$ cat config.mk
export PLATFORM = asap7
export DESIGN_NAME = regs_wb_arbiter
export DESIGN_NICKNAME = d
export VERILOG_FILES = /design/src/rtl/regs_wb_arbiter.sv
export SDC_FILE = /design/constraint.sdc
export NUM_CORES = 1
export LEC_CHECK = 0
export BUFFER_PORTS_ARGS = -buffer_cell BUFx2_ASAP7_75t_R
export CORE_MARGIN = 3
export CORE_UTILIZATION = 40
export CORNER = TC
export DETAILED_ROUTE_END_ITERATION = 12
export GPL_ROUTABILITY_DRIVEN = 0
export PLACE_DENSITY = 0.65
export SLEW_MARGIN = 40
export SYNTH_ARGS = -nofsm -noshare
export SYNTH_HDL_FRONTEND = slang
export SYNTH_SLANG_ARGS = --single-unit
$ cat constraint.sdc
# times in ps, capacitances in fF
create_clock -name clk -period 270 [get_ports clk]
set_clock_uncertainty 20 [all_clocks]
set_input_delay 27 -clock clk [delete_from_list [all_inputs] [get_ports clk]]
set_output_delay 27 -clock clk [all_outputs]
set_load 1 [all_outputs]
$ cat src/rtl/regs_wb_arbiter.sv
`default_nettype none
// ============================================================================
//  Module   : regs_wb_arbiter
//  Purpose  : Two-port register-file writeback arbiter with a pending-write
//             scoreboard for multi-cycle operations.
//             - p0 (pipeline) has priority. p1 (multi-cycle unit) is forced
//               through after MAX_WAIT consecutive denied cycles.
//             - The granted transfer is registered onto w_regs_* one cycle
//               after the handshake. Writes to x0 are accepted but produce
//               w_regs_en = 0.
//             - The scoreboard marks registers with an outstanding
//               multi-cycle write. Decode queries it through q_addr1/q_addr2.
//  Ports    : clk, rst (synchronous, active-low)
//             p0_valid/p0_ready/p0_addr/p0_data   pipeline writeback
//             p1_valid/p1_ready/p1_addr/p1_data   multi-cycle writeback
//             sb_set_en/sb_set_addr               mark register pending
//             q_addr1/q_addr2 -> q_busy1/q_busy2  pending-write queries
//             w_regs_en/w_regs_addr/w_regs_data   register-file write port
//  Revision : 1.0 - initial release
// ============================================================================
module regs_wb_arbiter #(
  parameter int XLEN     = 32,
  parameter int MAX_WAIT = 4
) (
  input  logic            clk,
  input  logic            rst,
  input  logic            p0_valid,
  output logic            p0_ready,
  input  logic [4:0]      p0_addr,
  input  logic [XLEN-1:0] p0_data,
  input  logic            p1_valid,
  output logic            p1_ready,
  input  logic [4:0]      p1_addr,
  input  logic [XLEN-1:0] p1_data,
  input  logic            sb_set_en,
  input  logic [4:0]      sb_set_addr,
  input  logic [4:0]      q_addr1,
  input  logic [4:0]      q_addr2,
  output logic            q_busy1,
  output logic            q_busy2,
  output logic            w_regs_en,
  output logic [4:0]      w_regs_addr,
  output logic [XLEN-1:0] w_regs_data
);

  // Counter must hold the value MAX_WAIT itself; keep at least one bit.
  localparam int CNT_W = (MAX_WAIT < 1) ? 1 : $clog2(MAX_WAIT + 1);
  localparam logic [CNT_W-1:0] C_MAX_WAIT = CNT_W'(MAX_WAIT);

  logic [CNT_W-1:0] wait_cnt_q, wait_cnt_d;
  logic [31:0]      sb_q, sb_d;
  logic             wen_q, wen_d;
  logic [4:0]       waddr_q, waddr_d;
  logic [XLEN-1:0]  wdata_q, wdata_d;

  logic             force_p1;
  logic             xfer0;
  logic             xfer1;

  always_comb begin
    force_p1   = (wait_cnt_q >= C_MAX_WAIT);

    // Readies are qualified by their own valid and held low during reset.
    p0_ready   = rst && p0_valid && (!p1_valid || !force_p1);
    p1_ready   = rst && p1_valid && (!p0_valid ||  force_p1);

    xfer0      = p0_valid && p0_ready;
    xfer1      = p1_valid && p1_ready;

    // Counts consecutive cycles p1 is left waiting; saturates at MAX_WAIT.
    wait_cnt_d = wait_cnt_q;
    if (!p1_valid || xfer1) begin
      wait_cnt_d = '0;
    end else if (wait_cnt_q < C_MAX_WAIT) begin
      wait_cnt_d = wait_cnt_q + 1'b1;
    end

    // Registered write port: addr/data hold when nothing transfers.
    wen_d   = 1'b0;
    waddr_d = waddr_q;
    wdata_d = wdata_q;
    if (xfer0) begin
      wen_d   = (p0_addr != 5'd0);
      waddr_d = p0_addr;
      wdata_d = p0_data;
    end else if (xfer1) begin
      wen_d   = (p1_addr != 5'd0);
      waddr_d = p1_addr;
      wdata_d = p1_data;
    end

    // Clear is applied before set so a same-cycle re-issue keeps the bit set.
    sb_d = sb_q;
    if (xfer1) begin
      sb_d[p1_addr] = 1'b0;
    end
    if (sb_set_en && (sb_set_addr != 5'd0)) begin
      sb_d[sb_set_addr] = 1'b1;
    end
    sb_d[0] = 1'b0;
  end

  always_ff @(posedge clk) begin
    if (!rst) begin
      wait_cnt_q <= '0;
      sb_q       <= '0;
      wen_q      <= 1'b0;
      waddr_q    <= '0;
      wdata_q    <= '0;
    end else begin
      wait_cnt_q <= wait_cnt_d;
      sb_q       <= sb_d;
      wen_q      <= wen_d;
      waddr_q    <= waddr_d;
      wdata_q    <= wdata_d;
    end
  end

  assign q_busy1     = sb_q[q_addr1];
  assign q_busy2     = sb_q[q_addr2];
  assign w_regs_en   = wen_q;
  assign w_regs_addr = waddr_q;
  assign w_regs_data = wdata_q;

endmodule
`default_nettype wire

==> results of run 1 <==
[through the flow]
step | hold slack (ps) | setup WS [ps] | instance area, sq um | TNS (ps) | total power, mW
after floorplan | 29.1 | 28.7 | 59.6 | 0 | 0.446
after global placement | 46.4 | -5.10 | 71.1 | -5.10 | 0.493
after detailed placement | 47.8 | -8.66 | 71.1 | -10.4 | 0.494
after CTS | 2.32 | -57.9 | 80.4 | -116 | 0.804
after global routing | 1.45 | -64.6 | 81.0 | -128 | 0.825
final | 5.20 | -54.8 | 81.0 | -109 | 0.805
[sequential cells by signal, indices dropped and copies added (netlist names)]
name	flops
sb_q	31
w_regs_addr	5
w_regs_data	32
w_regs_en	1
wait_cnt_q	3
[tightest hold or removal path, cell delays in order]
cell and delay [ps]:
BUFx2 15, AO222x2 28, BUFx2 18, AND2x4 16
[logic make-up (layout without fill, tap and decap cells)]
family,after synthesis,in the layout
compound gates,137,137
xor+xnor,1,1
buf+inv,106,340
flops,72,72
simple gates,156,156
[cells in the final DEF (no fill, tap or decap), drive strengths merged]
cell type  count
OA211         20
NOR2           9
INV           76
BUF          264
AOI21         31
AO222         37
AND4           9
AO32           6
AND2          74
OA21          16
NAND2         31
AND3          24
AO21          26
OR4            2
OAI21          1
OR5            7
DFFHQN        72
XOR2           1
[final cells by class]
type,count,area (sq um)
repair buffers,249,19.4
fillers,713,63.4
flip-flops and latches,72,21.0
inverters,75,3.28
clock buffers,15,2.43
multi-input cells,294,32.2
clock inverters,1,0.0729
well taps,88,2.57
[per-layer routing]
metal / part of all wire / vias up
M1: - / 2118
M2: 0.32 / 2769
M3: 0.42 / 409
M4: 0.21 / 77
M5: 0.058 / 0
M6: 0 / 0
M7: 0 / -
[path summary, 6_finish.rpt]
path,to,cells past startpoint
setup / recovery,q_busy2,6
hold / removal,w_regs_data[1]$_SDFFE_PN0P_,4
setup reg to reg,sb_q[10]$_SDFF_PN0_,8
hold reg to reg,wait_cnt_q[2]$_SDFFE_PP0N_,2
[power groups by stage]
stage               sequential (mW)  combinational (mW)  clock [mW]
finish                        0.335               0.178       0.292
floorplan                     0.347              0.0986           0
detailed placement            0.348               0.147           0
global route                  0.335               0.186       0.304
global placement              0.348               0.146           0
CTS                           0.335               0.175       0.294
[what timing repair did]
action,CTS,global route
resized for setup,3,8
gates cloned,0,1
pin swaps,21,6
hold endpoints to repair,45,0
hold buffers,84,0
setup buffers,7,2
setup endpoints to repair,4,43
==> impl_metrics.json, run 1 <==
{
  "status": "finished, violations left",
  "violations": "setup timing",
  "antenna_left": 0,
  "coreArea_sq_um": 144,
  "grt_pass1_wl_mm": 2.66,
  "crit_arrival_ps": 278,
  "synth_compound_gate_area_share": 0.288,
  "critical_path.n_buffers_inverters": 1,
  "cts.clk_slew.worst_paths_ps": 24,
  "worst_slew_pin_slew_ps": 130,
  "p_leak_nw": 78.8,
  "grt_overflow": 0,
  "start_util": 0.413,
  "clock_latency_ps": 62,
  "power_frac_comb": 0.222,
  "slew_viol_final": 0,
  "cts_tree": "done",
  "pin_count": 136,
  "crit_fanout": 3,
  "synth_cells": 472,
  "grt_max_degree": 55,
  "min_from": "p0_data[1]",
  "ys_types": 24,
  "ir_worst_vdd_mv": 3.59,
  "swShare": 0.241,
  "synth-simple-area-share": 0.248,
  "syn_to_final_growth_pct": 35.9,
  "cpMaxStageDelayCell": "DFFHQNx1",
  "reg2reg_from": "wait_cnt_q[2]$_SDFFE_PP0N_",
  "max-slew-margin-rel": 0.593,
  "netlist_area_sq_um": 59.6,
  "io_buffers": 135,
  "worst-r2r-setup-slack_ps": 11,
  "ys_seq_elements": 72,
  "rsz0062_at_grt": "true",
  "drv_cap": 0,
  "fin_util": 0.561,
  "p_seq_frac": 0.416,
  "m4_usage": 0.0667,
  "dieHeight_um": 18.2,
  "synth_comb_area_leader": "compound AO/OA/AOI/OAI gates",
  "grt_pass1_vias": 5057,
  "grtUsagem2": 0.113,
  "syn_avg_cell_area_sq_um": 0.126,
  "dieWidth_um": 18.2,
  "synth_top_area_cell": "DFFHQNx1",
  "crit_required_ps": 223,
  "seq_area_frac_synth": 0.352,
  "max_freq_ghz": 3.08,
  "die_area_sq_um": 331,
  "layout_min_cycle_time_ps": 325,
  "synth_most_common_cell": "INVx1",
  "busiest_layer": "M2",
  "cp-end-kind": "primary output",
  "wl_m3_um": 749,
  "num_vias": 5373,
  "synthArstFlopShare": 0,
  "numCtsBuffers": 9,
  "hold_violations": 0,
  "timing.final.ws_setup_ps": -54.8,
  "m2_length_um": 567,
  "h-tree-depth": 3,
  "gr-usage-m3": 0.112,
  "synth_common_cells": "INVx1, DFFHQNx1, AND2x2, AO222x2",
  "drt-vias-per-instance": 6.77,
  "yosys.area.top_type_share": 0.352,
  "drtIter0Drc": 159,
  "grt_usage": 0.0641,
  "ys.warnings.count": 1,
  "critPathMaxStageDelay_ps": 70,
  "rows": 44,
  "clock_path_buffers": 2,
  "wire_per_inst_um": 2.26,
  "hp-class": "input port to flop",
  "synth_ff_type": "DFFHQNx1",
  "drive_above_1_share": 0.589,
  "cp-startpoint": "sb_q[12]$_SDFF_PN0_",
  "worstSetupPathType": "flop to primary output",
  "synth_xor_area_frac": 0.00269,
  "clkPwrFrac": 0.363,
  "final_cell_count_no_fill": 794,
  "layout.nets": 795,
  "synth_area_leaders": "DFFHQNx1, AO222x2, AND2x2, AOI21x1, INVx1",
  "synth_fp_nets": 566,
  "clock-sinks": 72,
  "cp-start-kind": "flop",
  "internal_power_uw": 610,
  "dp_cells": 685,
  "crit_family": "simple AND/OR/NAND/NOR gates",
  "root_buffer": "BUFx4",
  "diodes": 0,
  "power.density_nw_per_um2": 9940,
  "synth_adder_area_share": 0,
  "p_switching_uw": 194,
  "post-route-period-util": 1.20,
  "setup_viol": 2,
  "wl_m4_um": 376,
  "firstDrtPassIters": 4,
  "crit_path_cell_trace": "NOR2x1 -> AO21x1 -> AO32x1 -> OR5x1 -> AND4x1 -> BUFx3",
  "drcViolationCount": 0,
  "wirelength_mm": 1.80,
  "place_hpwl_mm": 1.39
}
No activity file was read; power rests on OpenSTA's default activity.
==> inputs of run 2 (changes only) <==
- CORE_MARGIN: 3 -> unset
- clock period: 270 -> 380 ps (I/O delays scaled with it)
==> run 2 against run 1 <==
Core utilization down 3.1 points. Critical endpoint is now q_busy1. Non-clock buffer count shrank 35. Register-to-register slack improved by 66 ps. Total power decreased by 36%. Sequential share of layout area increased by 1.5 points. Clock power down 46%. Routed wire length decreased by 15%. Global-route usage rose by 2.9 points. Combinational power down 34%. The flow now finishes without violations. Die area decreased by 39%.
==> impl_metrics.json, run 2 (same netlist as run 1, synthesis figures left out) <==
{
  "clock_path_buffers": 2,
  "h-tree-depth": 3,
  "cp-end-kind": "primary output",
  "syn_to_final_growth_pct": 28.4,
  "ir_worst_vdd_mv": 2.26,
  "num_vias": 5194,
  "critical_path.n_buffers_inverters": 1,
  "cts_tree": "done",
  "final_cell_count_no_fill": 759,
  "cp-start-kind": "flop",
  "firstDrtPassIters": 4,
  "coreArea_sq_um": 144,
  "io_buffers": 135,
  "m2_length_um": 571,
  "slew_viol_final": 0,
  "crit_family": "simple AND/OR/NAND/NOR gates",
  "nFillCells": 747,
  "drt-vias-per-instance": 6.84,
  "layout.nets": 760,
  "cts.clk_slew.worst_paths_ps": 23,
  "start_util": 0.413,
  "dieWidth_um": 14.2,
  "crit_required_ps": 322,
  "hp-class": "input port to flop",
  "grt_pass1_vias": 5092,
  "clock-sinks": 72,
  "wire_per_inst_um": 2.01,
  "wl_m4_um": 183,
  "seqCellArea_sq_um": 21.0,
  "status": "finished clean",
  "drtIter0Drc": 152,
  "grt_pass1_wl_mm": 2.38,
  "multi_input_area_sq_um": 32.1,
  "wirelength_mm": 1.52,
  "rows": 44,
  "max-slew-margin-rel": 0.595,
  "numCtsBuffers": 9,
  "drv_cap": 0,
  "grt_usage": 0.0930,
  "diodes": 0,
  "crit_path_cell_trace": "NOR2x1 -> AO21x1 -> AO32x1 -> OR5x1 -> AND4x2 -> BUFx2",
  "top_layer_used": "M5",
  "dp_cells": 670,
  "pin_count": 136,
  "wl_m3_um": 700,
  "hold_violations": 0,
  "post-route-period-util": 0.929,
  "largest_reg_flops": 32,
  "final_common_cell": "BUFx2",
  "grt_max_degree": 46,
  "crit_fanout": 3,
  "setup_viol": 0,
  "die_area_sq_um": 202,
  "dieHeight_um": 14.2,
  "worstSetupPathType": "flop to primary output",
  "antenna_left": 0,
  "grt_overflow": 0,
  "max_freq_ghz": 2.83,
  "layout_min_cycle_time_ps": 353,
  "power.density_nw_per_um2": 6710,
  "p_leak_nw": 70.7,
  "place_hpwl_mm": 1.12,
  "finalHoldWorstSlack_ps": 4.47,
  "rsz0062_at_grt": "false",
  "critPathMaxStageDelay_ps": 73,
  "clock_latency_ps": 63,
  "fin_setup_tns_ps": 0,
  "cpMaxStageDelayCell": "DFFHQNx1",
  "final_cell_mix": "BUFx2, INVx1, DFFHQNx1",
  "crit_arrival_ps": 295,
  "drcViolationCount": 0,
  "drive_above_1_share": 0.565,
  "worst_slew_pin_slew_ps": 129,
  "root_buffer": "BUFx4"
}
run 2: cell count changes in the layout (fill, tap and decap cells not counted), sizes merged:
cell,before,now
BUF,264,229
run 2: timing repair:
item,in CTS,in global routing
resized for setup,0,0
hold buffers,68,5
setup buffers,0,0
endpoints found under the hold margin,35,5
run 2: worst reg2reg max path, delay by kind of cell (launching register included):
kind | cells | stage delay [ps]
flops | 1 | 62
simple gates | 3 | 162
compound gates | 2 | 54
run 2: cell type report:
class,count,area share
flip-flops and latches,72,0.274
multi-input cells,294,0.419
clock inverters,1,0.000953
well taps,88,0.0335
repair buffers,214,0.207
inverters,75,0.0429
clock buffers,15,0.0223
run 2: worst paths after layout:
check	slack, ps	end	from	cells after the start
max	27	q_busy1	sb_q[20]$_SDFF_PN0_	6
min	4	sb_q[28]$_SDFF_PN0_	sb_set_addr[2]	3
max reg2reg	78	sb_q[3]$_SDFF_PN0_	wait_cnt_q[2]$_SDFFE_PP0N_	5
min reg2reg	45	wait_cnt_q[2]$_SDFFE_PP0N_	wait_cnt_q[1]$_SDFFE_PP0N_	2
run 2: through the flow:
step / area (sq um) / utilization / worst slack, ps / power [mW]
6_report: 76.5 / 0.530 / 27.1 / 0.513
5_1_grt: 76.5 / 0.530 / 17.5 / 0.528
4_1_cts: 76.2 / 0.528 / 28.1 / 0.514
3_5_place_dp: 69.4 / 0.481 / 33.5 / 0.347
3_3_place_gp: 69.0 / 0.478 / 34.6 / 0.345
2_1_floorplan: 59.6 / - / 124 / 0.317
run 2: metal layers:
metal,GRT usage,vias up
M6,0,0
M7,0,-
M5,0.0353,0
M3,0.178,362
M4,0.0477,68
M1,-,2048
M2,0.195,2716
run 2: power by group:
part           total, mW  leakage, nW  switching [mW]  internal, mW
combinational      0.118         52.6          0.0517        0.0661
clock              0.158         2.17          0.0775        0.0801
sequential         0.238         16.0         0.00365         0.234
total              0.513         70.7           0.133         0.380
==> inputs of run 3 (changes only) <==
- CAP_MARGIN: unset -> 5
- REMOVE_ABC_BUFFERS: unset -> 1
==> run 3 against run 2 <==
Maximum frequency rose by 0.27%. Register-to-register slack improved by 6 ps. Sequential cell count unchanged. Largest cell class unchanged.
==> impl_metrics.json, run 3 (same netlist as run 1, synthesis figures left out) <==
{
  "clock_latency_ps": 62,
  "crit_arrival_ps": 294,
  "wire_per_inst_um": 1.96,
  "cts_resized": 0,
  "cp-end-kind": "primary output",
  "clkPwrFrac": 0.368,
  "worstSetupPathType": "flop to primary output",
  "grt_overflow": 0,
  "final_cell_mix": "BUFx2, INVx1, DFFHQNx1",
  "worst_slew_pin_slew_ps": 140,
  "wirelength_mm": 1.50,
  "hold_violations": 0,
  "final_common_cell": "BUFx2",
  "internal_power_uw": 429,
  "p_leak_nw": 73.3,
  "grt_usage": 0.0928,
  "rsz0062_at_grt": "false",
  "post-route-period-util": 0.926,
  "die_area_sq_um": 202,
  "io_buffers": 135,
  "max-slew-margin-rel": 0.562,
  "largest_reg_flops": 32,
  "syn_to_final_growth_pct": 31.0,
  "m4_usage": 0.0547,
  "numCtsBuffers": 9,
  "power.density_nw_per_um2": 7250,
  "dieHeight_um": 14.2,
  "drtIter0Drc": 112,
  "cts.clk_slew.worst_paths_ps": 24,
  "place_hpwl_mm": 1.11,
  "clock_path_buffers": 2,
  "fin_setup_tns_ps": 0,
  "rows": 44,
  "ir_worst_vdd_mv": 2.07,
  "slew_viol_final": 0,
  "cp-start-kind": "flop",
  "power_frac_comb": 0.212,
  "max_freq_ghz": 2.84,
  "layout.nets": 764,
  "hp-class": "input port to flop",
  "crit_fanout": 3,
  "diodes": 0,
  "layout_min_cycle_time_ps": 352,
  "firstDrtPassIters": 4,
  "pin_count": 136,
  "root_buffer": "BUFx4",
  "timing.final.ws_setup_ps": 28.0,
  "swShare": 0.242,
  "drv_cap": 0,
  "clock-sinks": 72,
  "p_seq_frac": 0.420,
  "crit_required_ps": 322,
  "p_switching_uw": 137,
  "gr-usage-m3": 0.175,
  "busiest_layer": "M2",
  "cts_tree": "done",
  "h-tree-depth": 3,
  "dieWidth_um": 14.2,
  "num_vias": 5105,
  "drive_above_1_share": 0.567,
  "grt_max_degree": 69,
  "start_util": 0.413,
  "coreArea_sq_um": 144,
  "drt-vias-per-instance": 6.69,
  "drcViolationCount": 0,
  "post-place-ws_ps": 61.8,
  "grtUsagem2": 0.202,
  "setup_viol": 0,
  "status": "finished clean",
  "grt_pass1_vias": 4966,
  "grt_pass1_wl_mm": 2.37,
  "antenna_left": 0
}
## run 3: repair_timing
action                    4_1_cts  5_1_grt
hold buffers                   70        5
setup buffers                   0        0
hold endpoints to repair       37        5
## run 3: cell type report
type | instances | area, sq um
Clock buffer | 15 | 2.43
Clock inverter | 1 | 0.0729
Fill cell | 683 | 66.3
Inverter | 75 | 3.28
Multi-Input combinational cell | 294 | 32.1
Sequential cell | 72 | 21.0
Tap cell | 88 | 2.57
Timing Repair Buffer | 218 | 16.6
## run 3: final timing paths
check | from | to | slack, ps | cells past startpoint
hold / removal | sb_set_addr[4] | sb_q[30]$_SDFF_PN0_ | 2 | 3
setup reg to reg | wait_cnt_q[2]$_SDFFE_PP0N_ | sb_q[15]$_SDFF_PN0_ | 83 | 5
hold reg to reg | wait_cnt_q[0]$_SDFFE_PP0N_ | wait_cnt_q[2]$_SDFFE_PP0N_ | 48 | 2
setup / recovery | sb_q[20]$_SDFF_PN0_ | q_busy1 | 28 | 6
## run 3: power groups by stage
stage                     combinational, mW  sequential [mW]  clock (mW)
after global routing                  0.125            0.238       0.217
after global placement               0.0980            0.247           0
after detailed placement              0.100            0.247           0
after CTS                             0.116            0.238       0.210
final                                 0.120            0.238       0.208
after floorplan                      0.0566            0.247           0
## run 3: critical path, cell delays in order (launching register included)
cell and delay (ps):
DFFHQNx1 70, NOR2x1 19, AO21x1 26, AO32x1 30, OR5x1 47, AND4x2 20
BUFx2 19
## run 3: through the flow
| step | util | std cells | hold slack (ps) | power [mW] | cell area, sq um |
|---|---|---|---|---|---|
| finish | 0.541 | 763 | 2.23 | 0.566 | 78.1 |
| global route | 0.541 | 763 | 0.0289 | 0.580 | 78.1 |
| CTS | 0.534 | 756 | 0.267 | 0.564 | 77.1 |
| detailed placement | 0.481 | 670 | 47.5 | 0.347 | 69.4 |
| global placement | 0.478 | 667 | 46.1 | 0.345 | 69.0 |
| floorplan | - | 441 | 21.1 | 0.303 | 56.4 |
## run 3: routing by layer
metal / up-vias / wire (um)
M7: - / 0
M6: 0 / 0
M5: 0 / 39
M4: 50 / 190
M3: 308 / 686
M2: 2691 / 579
M1: 2056 / -
